`src/rtl/spi_request_arbiter.sv`:
```
// Purpose: shares one spi_master between two frame requesters, round-robin, with SS_n tracking, inter-frame gap and stall timeout.
// Latency: req -> ack 1 cycle, req -> spi_start 2 cycles; SS_n decisions lag the pin by 2 cycles (synchroniser).
// Backpressure: req is level-held until ack; requests seen during a frame or its gap wait in place until IDLE.
module spi_request_arbiter #(
   parameter int DATA_W         = 10,
   parameter int GAP_CYCLES     = 16,
   parameter int TIMEOUT_CYCLES = 4096
) (
   input  logic              i_clk,
   input  logic              i_rst_n,
   input  logic [1:0]        i_req,
   input  logic [DATA_W-1:0] i_data0,
   input  logic [DATA_W-1:0] i_data1,
   output logic [1:0]        o_ack,
   output logic [1:0]        o_done,
   output logic [DATA_W-1:0] o_spi_data,
   output logic              o_spi_start,
   input  logic              i_spi_ss_n,
   output logic              o_busy,
   output logic              o_timeout_err
);

   // One counter serves both the gap and the wait-state timeouts, sized for the larger limit.
   localparam int CNT_MAX = (GAP_CYCLES > TIMEOUT_CYCLES) ? GAP_CYCLES : TIMEOUT_CYCLES;
   localparam int CNT_W   = $clog2(CNT_MAX) + 1;
   localparam logic [CNT_W-1:0] GAP_LAST = CNT_W'(GAP_CYCLES - 1);
   localparam logic [CNT_W-1:0] TO_LAST  = CNT_W'(TIMEOUT_CYCLES - 1);

   typedef enum logic [2:0] {
      ST_IDLE      = 3'd0,
      ST_START     = 3'd1,
      ST_WAIT_BUSY = 3'd2,
      ST_WAIT_DONE = 3'd3,
      ST_GAP       = 3'd4
   } state_t;

   state_t            r_state;
   logic              r_last_grant;
   logic [CNT_W-1:0]  r_cnt;
   logic [1:0]        r_ack;
   logic [1:0]        r_done;
   logic [DATA_W-1:0] r_spi_data;
   logic              r_spi_start;
   logic              r_busy;
   logic              r_timeout_err;
   logic              r_ss_meta;
   logic              r_ss_s;

   logic              w_any_req;
   logic              w_win;
   logic [1:0]        w_win_oh;
   logic [DATA_W-1:0] w_win_data;
   logic [1:0]        w_done_oh;

   // Winner selection: with both requesting, the one not served last wins; otherwise the lone requester.
   always_comb begin
      w_any_req = |i_req;
      w_win     = 1'b0;
      if (i_req == 2'b11) begin
         w_win = ~r_last_grant;
      end else begin
         w_win = i_req[1];
      end
      w_win_oh   = w_win ? 2'b10 : 2'b01;
      w_win_data = w_win ? i_data1 : i_data0;
      w_done_oh  = r_last_grant ? 2'b10 : 2'b01;
   end

   // Bring the master's SS_n (clk_div domain) into i_clk; idle-high so reset looks like "no frame".
   always_ff @(posedge i_clk or negedge i_rst_n) begin
      if (!i_rst_n) begin
         r_ss_meta <= 1'b1;
         r_ss_s    <= 1'b1;
      end else begin
         r_ss_meta <= i_spi_ss_n;
         r_ss_s    <= r_ss_meta;
      end
   end

   // Arbitration / frame-tracking FSM with all outputs registered; pulses default low each cycle.
   always_ff @(posedge i_clk or negedge i_rst_n) begin
      if (!i_rst_n) begin
         r_state       <= ST_IDLE;
         r_last_grant  <= 1'b1;
         r_cnt         <= '0;
         r_ack         <= 2'b00;
         r_done        <= 2'b00;
         r_spi_data    <= '0;
         r_spi_start   <= 1'b0;
         r_busy        <= 1'b0;
         r_timeout_err <= 1'b0;
      end else begin
         r_ack         <= 2'b00;
         r_done        <= 2'b00;
         r_timeout_err <= 1'b0;
         case (r_state)
            ST_IDLE: begin
               if (w_any_req) begin
                  r_spi_data   <= w_win_data;
                  r_ack        <= w_win_oh;
                  r_last_grant <= w_win;
                  r_busy       <= 1'b1;
                  r_state      <= ST_START;
               end
            end
            ST_START: begin
               r_spi_start <= 1'b1;
               r_cnt       <= '0;
               r_state     <= ST_WAIT_BUSY;
            end
            ST_WAIT_BUSY: begin
               // Master acknowledges the start by pulling SS_n low; otherwise give up after the timeout.
               if (!r_ss_s) begin
                  r_spi_start <= 1'b0;
                  r_cnt       <= '0;
                  r_state     <= ST_WAIT_DONE;
               end else if (r_cnt == TO_LAST) begin
                  r_spi_start   <= 1'b0;
                  r_timeout_err <= 1'b1;
                  r_cnt         <= '0;
                  r_state       <= ST_GAP;
               end else begin
                  r_cnt <= r_cnt + 1'b1;
               end
            end
            ST_WAIT_DONE: begin
               // Frame ends when SS_n returns high; a stuck-low SS_n is abandoned without done.
               if (r_ss_s) begin
                  r_done  <= w_done_oh;
                  r_cnt   <= '0;
                  r_state <= ST_GAP;
               end else if (r_cnt == TO_LAST) begin
                  r_timeout_err <= 1'b1;
                  r_cnt         <= '0;
                  r_state       <= ST_GAP;
               end else begin
                  r_cnt <= r_cnt + 1'b1;
               end
            end
            ST_GAP: begin
               // Enforced idle between frames; requests and SS_n activity are ignored here.
               if (r_cnt == GAP_LAST) begin
                  r_cnt   <= '0;
                  r_busy  <= 1'b0;
                  r_state <= ST_IDLE;
               end else begin
                  r_cnt <= r_cnt + 1'b1;
               end
            end
            default: begin
               r_spi_start <= 1'b0;
               r_busy      <= 1'b0;
               r_cnt       <= '0;
               r_state     <= ST_IDLE;
            end
         endcase
      end
   end

   assign o_ack         = r_ack;
   assign o_done        = r_done;
   assign o_spi_data    = r_spi_data;
   assign o_spi_start   = r_spi_start;
   assign o_busy        = r_busy;
   assign o_timeout_err = r_timeout_err;

endmodule

```
`config.mk`:
```
export PLATFORM = ihp-sg13g2
export DESIGN_NAME = spi_request_arbiter
export DESIGN_NICKNAME = d
export VERILOG_FILES = /design/src/rtl/spi_request_arbiter.sv
export SDC_FILE = /design/constraint.sdc
export NUM_CORES = 1
export LEC_CHECK = 0
export BUFFER_PORTS_ARGS = -buffer_cell sg13g2_buf_2
export CORE_MARGIN = 20
export CORE_UTILIZATION = 30
export DETAILED_ROUTE_END_ITERATION = 10
export SYNTH_ARGS = -nofsm -noshare
export SYNTH_HDL_FRONTEND = slang
export SYNTH_SLANG_ARGS = --single-unit
```
`constraint.sdc`:
```
create_clock -name i_clk -period 1.2 [get_ports i_clk]
set_input_delay 0.18 -clock i_clk [delete_from_list [all_inputs] [get_ports i_clk]]
set_output_delay 0.18 -clock i_clk [all_outputs]
set_load 0.1 [all_outputs]
```
### After elaboration in Yosys (flattened, before gate mapping)

Cells that the tools add are included.

* ROM bits: 0
* register bits after elaboration: 36
* logic and storage cells: 62
* output and inout bits: 17
* memory bits (writable): 0
* memories kept: 0
* latch bits: 0
* input bits: 25

* bitwise gates (word level): 3
* muxes and demuxes: 29
* $add $sub $neg: 1
* eq/ne operators: 10
* div/mod/pow operators: 0
* shifts and indexed selects: 0
* order comparisons: 0
* reduce and logical (&&, ||, !) cells: 8
* multiply operators: 0

Operator list (number)
* 2-to-1 mux 13 bit: 4
* one-hot mux 13 bit (4 select lines): 1
* 2-to-1 mux 3 bit: 5
* one-hot mux 3 bit (5 select lines): 1
* adder 13 x 1 -> 13 bit (second input constant): 1
* equality test 13 x 12 -> 1 bit (second input constant): 1
* equality test 13 x 4 -> 1 bit (second input constant): 1
* 2-to-1 mux 2 bit: 6
* 2-to-1 mux 10 bit: 1
* 2-to-1 mux 1 bit: 8
* equality test 3 x 2 -> 1 bit (second input constant): 2
* one-hot mux 1 bit (3 select lines): 2
* AND reduction 2 bit: 3
* OR reduction 3 bit: 2
* != test 2 bit (second input constant): 2
* equality test 3 x 1 -> 1 bit (second input constant): 1
* equality test 3 bit (second input constant): 1
* logical NOT 3 bit: 1
* != test 3 bit (second input constant): 1
* NOT 1 bit: 3
* AND reduction 3 bit: 1
* equality test 2 bit (second input constant): 1
* one-hot mux 1 bit (2 select lines): 1
* OR reduction 2 bit: 1

### Longest topological paths before layout

Gate-level depths: netlist of the first run.

* word-level depth: 5
* gate-level depth with buffers: 6
* mapped depth without buffers: 4

### Least setup slack after synthesis of the first run

No wires, ideal clock.

* path type: register -> register
* start point: register r_cnt[7]
* end point: register r_cnt[10]
* setup time: 0.126 ns
* arrival: 0.819 ns
* buffers on the path: 2
* stages on the path, launching flop included: 7
* slack: 0.255 ns
* clock period less this slack: 0.945 ns
* required time: 1.074 ns
* path through: dfrbpq_1 -> and4_1 -> buf_2 -> nand3_1 -> buf_4 -> or3_1 -> a21oi_1

* longest elaborated chain between the ends: 4
* elaborated cells between the ends (all ways): 8
* those cells by class: add/sub (1); eq/ne (2); mux (5)

Ends and longest elaborated chain
* from (decl): line 39 `logic [CNT_W-1:0] r_cnt;`
* from (signal assigned): line 123 `r_cnt <= r_cnt + 1'b1;`
* from (signal assigned): line 137 `r_cnt <= r_cnt + 1'b1;`
* from (signal assigned): line 147 `r_cnt <= r_cnt + 1'b1;`
* adder 13 x 1 -> 13 bit / equality test 13 x 12 -> 1 bit (equally long branches)
* 2-to-1 mux 13 bit: line 117, 132
* 2-to-1 mux 13 bit (on tied branches): line 128, 113
* one-hot mux 13 bit (4 select lines) (*): line 96 `case (r_state)`

Mark *: on every way between the ends. The rest lies on a longest branch, timed or not.
A chain may end at the register's enable or synchronous reset.

### Final worst setup path of the first run

Same ends and word-level chain as after synthesis.

==> results.json, run 1 <==
{
  "syn_area_per_cell_um2": 18.2,
  "comb_power_share_pct": 40.4,
  "final_cell_mix": "45 x buf_2, 36 x dfrbpq_1, 21 x mux2_1",
  "core_region_area_um2": 10900,
  "slew_headroom_pct": 91.0,
  "synthMuxAreaShare_pct": 11.1,
  "grt_use_metal2_pct": 9.37,
  "cp_max_fo": 6,
  "drt_wl_total_mm": 6.17,
  "critPathBufInv": 1,
  "cts_tree": "built",
  "wl_per_cell_um": 24.2,
  "die_x_um": 147,
  "ant_nets": 0,
  "arrival_ns": 1.19,
  "critPathMaxStageDelay_ns": 0.26,
  "drtIter0Drc": 66,
  "synth_comb_area_leader": "simple AND/OR/NAND/NOR gates",
  "final_hold_viol_count": 0,
  "yosys.area_share.simple_pct": 21.6,
  "grt_remaining_overflow": 0,
  "grt_max_degree": 9,
  "synth_seq_area_share_pct": 51.3,
  "grt_pass1_vias": 1601,
  "port_buffers": 41,
  "syn_inst": 189,
  "fp.dieH_um": 147,
  "tns_ns": 0,
  "p_leak_nw": 445,
  "crit_chain": "and4_1 > nand3_1 > buf_1 > or3_1 > a21oi_1",
  "period_share_pct": 90.8,
  "cts_made_buffers": 9,
  "maxSlewViolCount": 0,
  "clockRootBuffer": "buf_4",
  "synth_area_um2": 3440,
  "synth-seq-cells": 36,
  "fin_skew_ns": 0.00535,
  "dp_hpwl_mm": 4.87,
  "vias_per_cell": 5.86,
  "sequentialPowerShare_pct": 47.5,
  "finalSetupViolations": 0,
  "gr-max-usage-layer": "Metal2",
  "ir_drop_v": 0.0148,
  "sw_frac_of_total_pct": 37.0,
  "slowest_stage": "and4_1",
  "vias": 1494,
  "max_freq_mhz": 918,
  "cts_buffer_depth": 2,
  "synthToLayoutAreaGrowth_pct": 16.7,
  "dp_slack_ns": 0.0650,
  "cts_setup_buffers": 0,
  "metal3_usage_pct": 7.43,
  "path_class": "flop to flop",
  "taps": 0,
  "path_delay_family": "simple AND/OR/NAND/NOR gates",
  "p_clk_share_pct": 12.1,
  "nets": 278,
  "synth_compound_area_share_pct": 7.02,
  "synthXorXnorAreaFrac_pct": 2.96,
  "drive_gt1_share_pct": 22.4,
  "ys_warn_count": 1,
  "drv_fanout": 0,
  "worst_pin_slew_ns": 0.227,
  "cts_max_level": 3,
  "final_common_cell": "buf_2",
  "track_usage_pct": 4.15,
  "row_count": 27,
  "dr.pass1.iters": 4,
  "grt_setup_unrepaired": "false",
  "ios": 42,
  "grt_pass1_wl_mm": 9.84,
  "crit_required_ns": 1.30,
  "clock_sinks": 36,
  "antenna_found_initial": 0,
  "clk_pin_slew_ns": 0.04,
  "switching_power_mw": 1.71,
  "drv_cap": 0,
  "status": "finished, final reports clean",
  "crit_path_end_kind": "flop",
  "p_int_mw": 2.92,
  "period_needed_ns": 1.09,
  "timing.final.ws_setup_ns": 0.111,
  "p_per_area_nw_per_um2": 1150,
  "synth.distinct_cells": 30,
  "clk_latency_ns": 0.23,
  "hp-class": "input pin to flop",
  "syn_nets": 214,
  "metal4_usage_pct": 0,
  "die_area_um2": 21600,
  "place_congestion": 0.532,
  "drc": 0,
  "diodes": 0,
  "worstSetupStartpointType": "flop",
  "start_util_pct": 31.6
}
[worst reg2reg max path, delay by kind of cell (launching register included)]
kind / cells / stage delay [ns]
and+or+nand+nor: 3 / 0.54
DFF: 1 / 0.22
buffers and inverters: 1 / 0.13
AOI/OAI and AO/OA: 1 / 0.07
[sequential cells by signal, indices dropped and copies added (netlist names)]
register / cells
o_ack: 2
r_cnt: 13
o_timeout_err: 1
r_state: 3
o_busy: 1
r_last_grant: 1
o_spi_start: 1
r_ss_meta: 1
o_done: 2
r_ss_s: 1
o_spi_data: 10
[final timing paths]
path | startpoint | to | slack (ns) | cells past startpoint
worst min register to register | r_ss_meta | r_ss_s | 0.20 | 0
worst min-delay path | i_spi_ss_n | r_ss_meta | 0.05 | 2
max in group asynchronous | i_rst_n | r_last_grant | 0.68 | 3
worst max-delay path | r_cnt[7] | r_cnt[10] | 0.11 | 5
worst max register to register | r_cnt[7] | r_cnt[10] | 0.11 | 5
min in group asynchronous | i_rst_n | r_cnt[4] | 0.22 | 1
[synthesized netlist by cell type, drive strengths merged]
cell    number  area share (%)
a21o         3             1.1
a21oi        9             2.4
a22oi        2            0.63
and2         6             1.6
and3         5             1.8
and4         3             1.3
buf         13             4.5
dfrbpq      36              51
inv         10             1.6
mux2        21              11
nand2        7             1.5
nand2b       3            0.79
nand3        9             2.4
nand3b       1            0.37
nand4       10             3.2
nor2        15             3.3
nor2b        3            0.79
nor3         8             2.3
nor4         2            0.63
o21ai       11             2.9
or2          2            0.53
or3          2            0.74
or4          1            0.42
xnor2        2            0.84
xor2         5             2.1
[per-layer routing]
layer	vias up	share of wire [%]	wire length [um]
Metal1	821	-	-
Metal5	-	0	0
Metal4	0	0.55	34
Metal2	665	52	3180
Metal3	8	48	2960
[cell type report]
type	count	area [um^2]
clock buffers	9	131
flip-flops and latches	36	1760
repair buffers	66	577
multi-input cells	130	1470
inverters	10	54.4
fillers	710	6860
clock inverters	4	21.8
[cells by family (layout without fill, tap and decap cells)]
| logic type | count (synthesis) | after routing |
|---|---|---|
| buffers and inverters | 23 | 89 |
| AND/OR/NAND/NOR | 77 | 77 |
| XOR/XNOR | 7 | 7 |
| multiplexers | 21 | 21 |
| flip-flops | 36 | 36 |
| AO/OA/AOI/OAI | 25 | 25 |
[through the flow]
stage	util (%)	cells	hold slack [ns]	cell area, um^2	total power, mW
2_1_floorplan	-	189	0.184	3440	3.69
3_3_place_gp	35.5	242	0.187	3860	4.09
3_5_place_dp	35.5	242	0.189	3860	4.11
4_1_cts	36.9	255	0.0413	4010	4.67
5_1_grt	36.9	255	0.0309	4010	4.85
6_report	36.9	255	0.0533	4010	4.64
[what timing repair did]
action,in CTS,in global routing
hold buffers,0,0
resized for setup,0,1
endpoints found under the setup margin,0,2
[power by group through the flow]
stage	Combinational (mW)	Clock [mW]	Sequential [mW]
finish	1.87	0.562	2.20
global route	1.99	0.625	2.23
CTS	1.88	0.583	2.21
detailed placement	1.89	0	2.22
global placement	1.86	0	2.22
floorplan	0.707	0	2.98
No activity file was read; power rests on OpenSTA's default activity.
==> inputs of run 2 (changes only) <==
--- a/config.mk
+++ b/config.mk
@@ -9,6 +9,7 @@
 export CORE_MARGIN = 20
 export CORE_UTILIZATION = 30
 export DETAILED_ROUTE_END_ITERATION = 10
+export PLACE_DENSITY = 0.55
 export SYNTH_ARGS = -nofsm -noshare
 export SYNTH_HDL_FRONTEND = slang
 export SYNTH_SLANG_ARGS = --single-unit
==> results.json, run 2 (synthesized netlist as in run 1, its figures left out) <==
{
  "vias": 1523,
  "ir_drop_v": 0.00914,
  "whs_ns": 0.0608,
  "grt_max_degree": 9,
  "postCtsHoldBufs": 0,
  "drv_fanout": 0,
  "antenna_found_initial": 0,
  "tns_ns": 0,
  "diodes": 0,
  "dp_slack_ns": 0.0576,
  "taps": 0,
  "maxSlewViolCount": 0,
  "drt_wl_total_mm": 6.47,
  "post-route-util_pct": 36.7,
  "p_per_area_nw_per_um2": 1170,
  "final_cell_mix": "45 x buf_2, 36 x dfrbpq_1, 21 x mux2_1",
  "worstSetupStartpointType": "flop",
  "cp_max_fo": 7,
  "grt_remaining_overflow": 0,
  "grt_pass1_vias": 1625,
  "track_usage_pct": 4.21,
  "crit_path_end_kind": "flop",
  "clk_latency_ns": 0.22,
  "clockRootBuffer": "buf_4",
  "die_x_um": 147,
  "clock_sinks": 36,
  "critPathBufInv": 1,
  "cts_buffer_depth": 2,
  "drtIter0Drc": 69,
  "vias_per_cell": 6.00,
  "dr.pass1.iters": 4,
  "finalSetupViolations": 0,
  "largest-register": "r_cnt",
  "place_congestion": 0.553,
  "slowest_stage": "and4_1",
  "crit_required_ns": 1.31,
  "grt_setup_unrepaired": "false",
  "drive_gt1_share_pct": 22.0,
  "drv_cap": 0,
  "arrival_ns": 1.28,
  "die_area_um2": 21600,
  "crit_chain": "and4_1 > buf_1 > nand4_1 > nand3b_1 > nand3_1",
  "final_common_cell": "buf_2",
  "p_leak_nw": 447,
  "ant_nets": 0,
  "worst_pin_slew_ns": 0.219,
  "path_delay_family": "simple AND/OR/NAND/NOR gates",
  "period_share_pct": 97.4,
  "grt_pass1_wl_mm": 9.99,
  "dp_hpwl_mm": 5.06,
  "cts_max_level": 3,
  "cts_made_buffers": 9,
  "slew_headroom_pct": 91.3,
  "cts_tree": "built",
  "period_needed_ns": 1.17,
  "row_count": 27,
  "port_buffers": 41,
  "fin_skew_ns": 0.00616,
  "ctsResizeCount": 0,
  "fp.dieH_um": 147,
  "path_class": "flop to flop",
  "start_util_pct": 31.6,
  "nets": 277,
  "drc": 0,
  "wl_per_cell_um": 25.5,
  "hp-class": "input pin to flop",
  "cts_setup_buffers": 0,
  "core_region_area_um2": 10900,
  "final_hold_viol_count": 0,
  "synthToLayoutAreaGrowth_pct": 16.0,
  "timing.final.ws_setup_ns": 0.0307,
  "largest_reg_flops": 13,
  "clk_pin_slew_ns": 0.04,
  "status": "finished, final reports clean",
  "max_freq_mhz": 855,
  "reg2reg_setup_slack_ns": 0.03,
  "critPathMaxStageDelay_ns": 0.27,
  "nFillCells": 703,
  "ios": 42
}
## run 2: changes by cell type in the layout (fill, tap and decap cells not counted)
cell | previous run | this run
buf_8 | 1 | 0
## run 2: per-layer routing
| metal | part of all wire [%] | vias to the layer above | GRT usage [%] | wire length (um) |
|---|---|---|---|---|
| Metal3 | 50 | 34 | 7.47 | 3250 |
| Metal2 | 47 | 672 | 9.61 | 3040 |
| Metal4 | 2.8 | 0 | 0 | 182 |
| Metal1 | - | 817 | - | - |
| Metal5 | 0 | - | 0 | 0 |
## run 2: path summary, 6_finish.rpt
path | startpoint | end | depth (start not counted)
max | r_cnt[1] | r_cnt[12] | 5
min | i_spi_ss_n | r_ss_meta | 2
max reg2reg | r_cnt[1] | r_cnt[12] | 5
min reg2reg | r_ss_meta | r_ss_s | 0
max in group asynchronous | i_rst_n | r_state[1] | 3
min in group asynchronous | i_rst_n | r_cnt[0] | 1
## run 2: per-stage QoR
step	instances	total power, mW	instance area, um^2
2_1_floorplan	189	3.69	3440
3_3_place_gp	241	4.13	3840
3_5_place_dp	241	4.12	3840
4_1_cts	254	4.70	3990
5_1_grt	254	4.87	3990
6_report	254	4.65	3990
## run 2: cell type report
class | instances | area, um^2 | share of cell area, %
multi-input combinational | 130 | 1470 | 36.7
timing repair buffer | 65 | 553 | 13.9
clock buffer | 9 | 131 | 3.27
sequential | 36 | 1760 | 44.2
inverter | 10 | 54.4 | 1.36
clock inverter | 4 | 21.8 | 0.546
## run 2: where the power goes
part | internal, mW | total (mW) | switching [mW]
logic | 0.555 | 1.86 | 1.30
registers | 2.08 | 2.23 | 0.148
clock network | 0.285 | 0.570 | 0.285
total | 2.92 | 4.65 | 1.74
## run 2: worst reg2reg max path, delay by kind of cell (launching register included)
| kind | cells | stage delay [ns] |
|---|---|---|
| AND/OR/NAND/NOR | 4 | 0.66 |
| buffers and inverters | 1 | 0.16 |
| flip-flops | 1 | 0.22 |
==> inputs of run 3 (changes only) <==
--- a/config.mk
+++ b/config.mk
@@ -5,11 +5,12 @@
 export SDC_FILE = /design/constraint.sdc
 export NUM_CORES = 1
 export LEC_CHECK = 0
-export BUFFER_PORTS_ARGS = -buffer_cell sg13g2_buf_2
 export CORE_MARGIN = 20
 export CORE_UTILIZATION = 30
 export DETAILED_ROUTE_END_ITERATION = 10
-export PLACE_DENSITY = 0.55
+export DONT_BUFFER_PORTS = 1
+export PLACE_DENSITY = 0.51
+export SETUP_SLACK_MARGIN = 0.05
 export SYNTH_ARGS = -nofsm -noshare
 export SYNTH_HDL_FRONTEND = slang
 export SYNTH_SLANG_ARGS = --single-unit
==> results.json, run 3 (synthesized netlist as in run 1, its figures left out) <==
{
  "cts_buffer_depth": 2,
  "die_area_um2": 21600,
  "cts_made_buffers": 9,
  "diodes": 0,
  "period_share_pct": 91.3,
  "crit_chain": "and4_1 > nand3_1 > buf_1 > o21ai_1 > nand3_1",
  "hp-class": "input pin to async pin",
  "dp_hpwl_mm": 4.65,
  "clockRootBuffer": "buf_4",
  "taps": 0,
  "sw_frac_of_total_pct": 36.8,
  "row_count": 27,
  "period_needed_ns": 1.10,
  "clk_pin_slew_ns": 0.04,
  "ir_drop_v": 0.0101,
  "maxSlewViolCount": 0,
  "ios": 42,
  "path_delay_family": "simple AND/OR/NAND/NOR gates",
  "crit_path_end_kind": "flop",
  "drc": 0,
  "worstSetupStartpointType": "flop",
  "path_class": "flop to flop",
  "slowest_stage": "and4_1",
  "switching_power_mw": 1.71,
  "clock_sinks": 36,
  "reg2reg_setup_slack_ns": 0.10,
  "fin_skew_ns": 0.00458,
  "comb_power_share_pct": 37.5,
  "slew_headroom_pct": 83.0,
  "drv_cap": 0,
  "nets": 246,
  "largest-register": "r_cnt",
  "place_congestion": 0.538,
  "vias_per_cell": 6.14,
  "power_mw": 4.63,
  "nFillCells": 697,
  "core_region_area_um2": 10900,
  "largest_reg_flops": 13,
  "sequentialPowerShare_pct": 50.2,
  "r2r-end": "o_spi_start",
  "grt_max_degree": 37,
  "grt_pass1_wl_mm": 9.50,
  "dr.pass1.iters": 4,
  "start_util_pct": 31.6,
  "p_clk_share_pct": 12.2,
  "synthToLayoutAreaGrowth_pct": 8.50,
  "track_usage_pct": 4.08,
  "timing.rr.start": "r_cnt[5]",
  "arrival_ns": 1.20,
  "cp_max_fo": 6,
  "max_freq_mhz": 913,
  "drt_wl_total_mm": 6.02,
  "port_buffers": 0,
  "antenna_found_initial": 0,
  "drtIter0Drc": 68,
  "r2r_cells": 5,
  "ant_nets": 0,
  "final_hold_viol_count": 0,
  "cts_max_level": 3,
  "critPathMaxStageDelay_ns": 0.24,
  "final_cell_mix": "36 x dfrbpq_1, 21 x mux2_1, 21 x buf_1",
  "p_per_area_nw_per_um2": 1240,
  "drive_gt1_share_pct": 10.8,
  "p_leak_nw": 464,
  "grt_pass1_vias": 1527,
  "status": "finished, final reports clean",
  "clk_latency_ns": 0.23,
  "critPathBufInv": 1,
  "grt_remaining_overflow": 0,
  "drv_fanout": 0,
  "crit_required_ns": 1.30,
  "tns_ns": 0,
  "p_int_mw": 2.92,
  "vias": 1369,
  "cts_tree": "built",
  "wl_per_cell_um": 27.0,
  "worst_pin_slew_ns": 0.427,
  "critPathMostFrequentCell": "nand3_1",
  "die_x_um": 147,
  "path_depth": 5,
  "fp.dieH_um": 147,
  "final_common_cell": "dfrbpq_1",
  "finalSetupViolations": 0,
  "grt_setup_unrepaired": "true"
}
==> run 3: cell types whose count changed in the layout (fill, tap and decap cells not counted) <==
cell / previous run / this run
and4_1: 3 / 2
and4_2: 0 / 1
buf_1: 20 / 21
buf_2: 45 / 11
buf_8: 0 / 1
dlygate4sd3_1: 0 / 1
==> run 3: worst register-to-register path: cells and delay by family, from the launching register on <==
| kind | cells | stage delay [ns] |
|---|---|---|
| buf+inv | 1 | 0.14 |
| compound gates | 1 | 0.14 |
| simple gates | 3 | 0.47 |
| flops | 1 | 0.23 |
==> run 3: stage by stage <==
step           hold slack (ns)  cell area [um^2]  worst slack, ns  util [%]  instances
3_3_place_gp             0.186              3530            0.107      32.4        207
2_1_floorplan            0.184              3440            0.255         -        189
5_1_grt                 0.0307              3730           0.0474      34.3        223
4_1_cts                 0.0540              3700           0.0878      34.0        221
3_5_place_dp             0.184              3530            0.107      32.4        207
6_report                0.0504              3730            0.104      34.3        223
==> run 3: area by class of cell <==
type	instances	area (um^2)	area share [%]
repair buffers	34	292	7.83
clock inverters	4	21.8	0.584
clock buffers	9	131	3.50
flip-flops and latches	36	1760	47.3
multi-input cells	130	1470	39.3
inverters	10	54.4	1.46
==> run 3: timing repair <==
| item | in CTS | in global routing |
|---|---|---|
| endpoints found under the hold margin | 1 | 0 |
| endpoints found under the setup margin | 0 | 6 |
| gates resized for setup | 0 | 1 |
| setup buffers | 0 | 2 |
| hold buffers | 1 | 0 |
==> run 3: metal layers <==
layer / GRT usage (%) / wire [um] / up-vias
Metal5: 0 / 0 / -
Metal1: - / - / 759
Metal4: 0 / 61 / 0
Metal3: 7.53 / 3070 / 9
Metal2: 8.90 / 2880 / 601
==> run 3: worst max-delay path by stage <==
stage                          start  slack (ns)           to
after floorplan             r_cnt[7]        0.26    r_cnt[10]
after global placement    r_state[0]        0.11     r_cnt[2]
after detailed placement    r_cnt[1]        0.11    r_cnt[11]
after CTS                   r_cnt[1]        0.09    r_cnt[11]
after global routing        r_cnt[0]        0.05    r_cnt[11]
final                       r_cnt[5]        0.10  o_spi_start
==> run 3: power by group through the flow <==
| stage | Sequential [mW] | Clock (mW) | Combinational [mW] |
|---|---|---|---|
| floorplan | 2.98 | 0 | 0.707 |
| global placement | 2.35 | 0 | 1.70 |
| detailed placement | 2.34 | 0 | 1.70 |
| CTS | 2.33 | 0.585 | 1.70 |
| global route | 2.36 | 0.634 | 1.87 |
| finish | 2.33 | 0.567 | 1.74 |
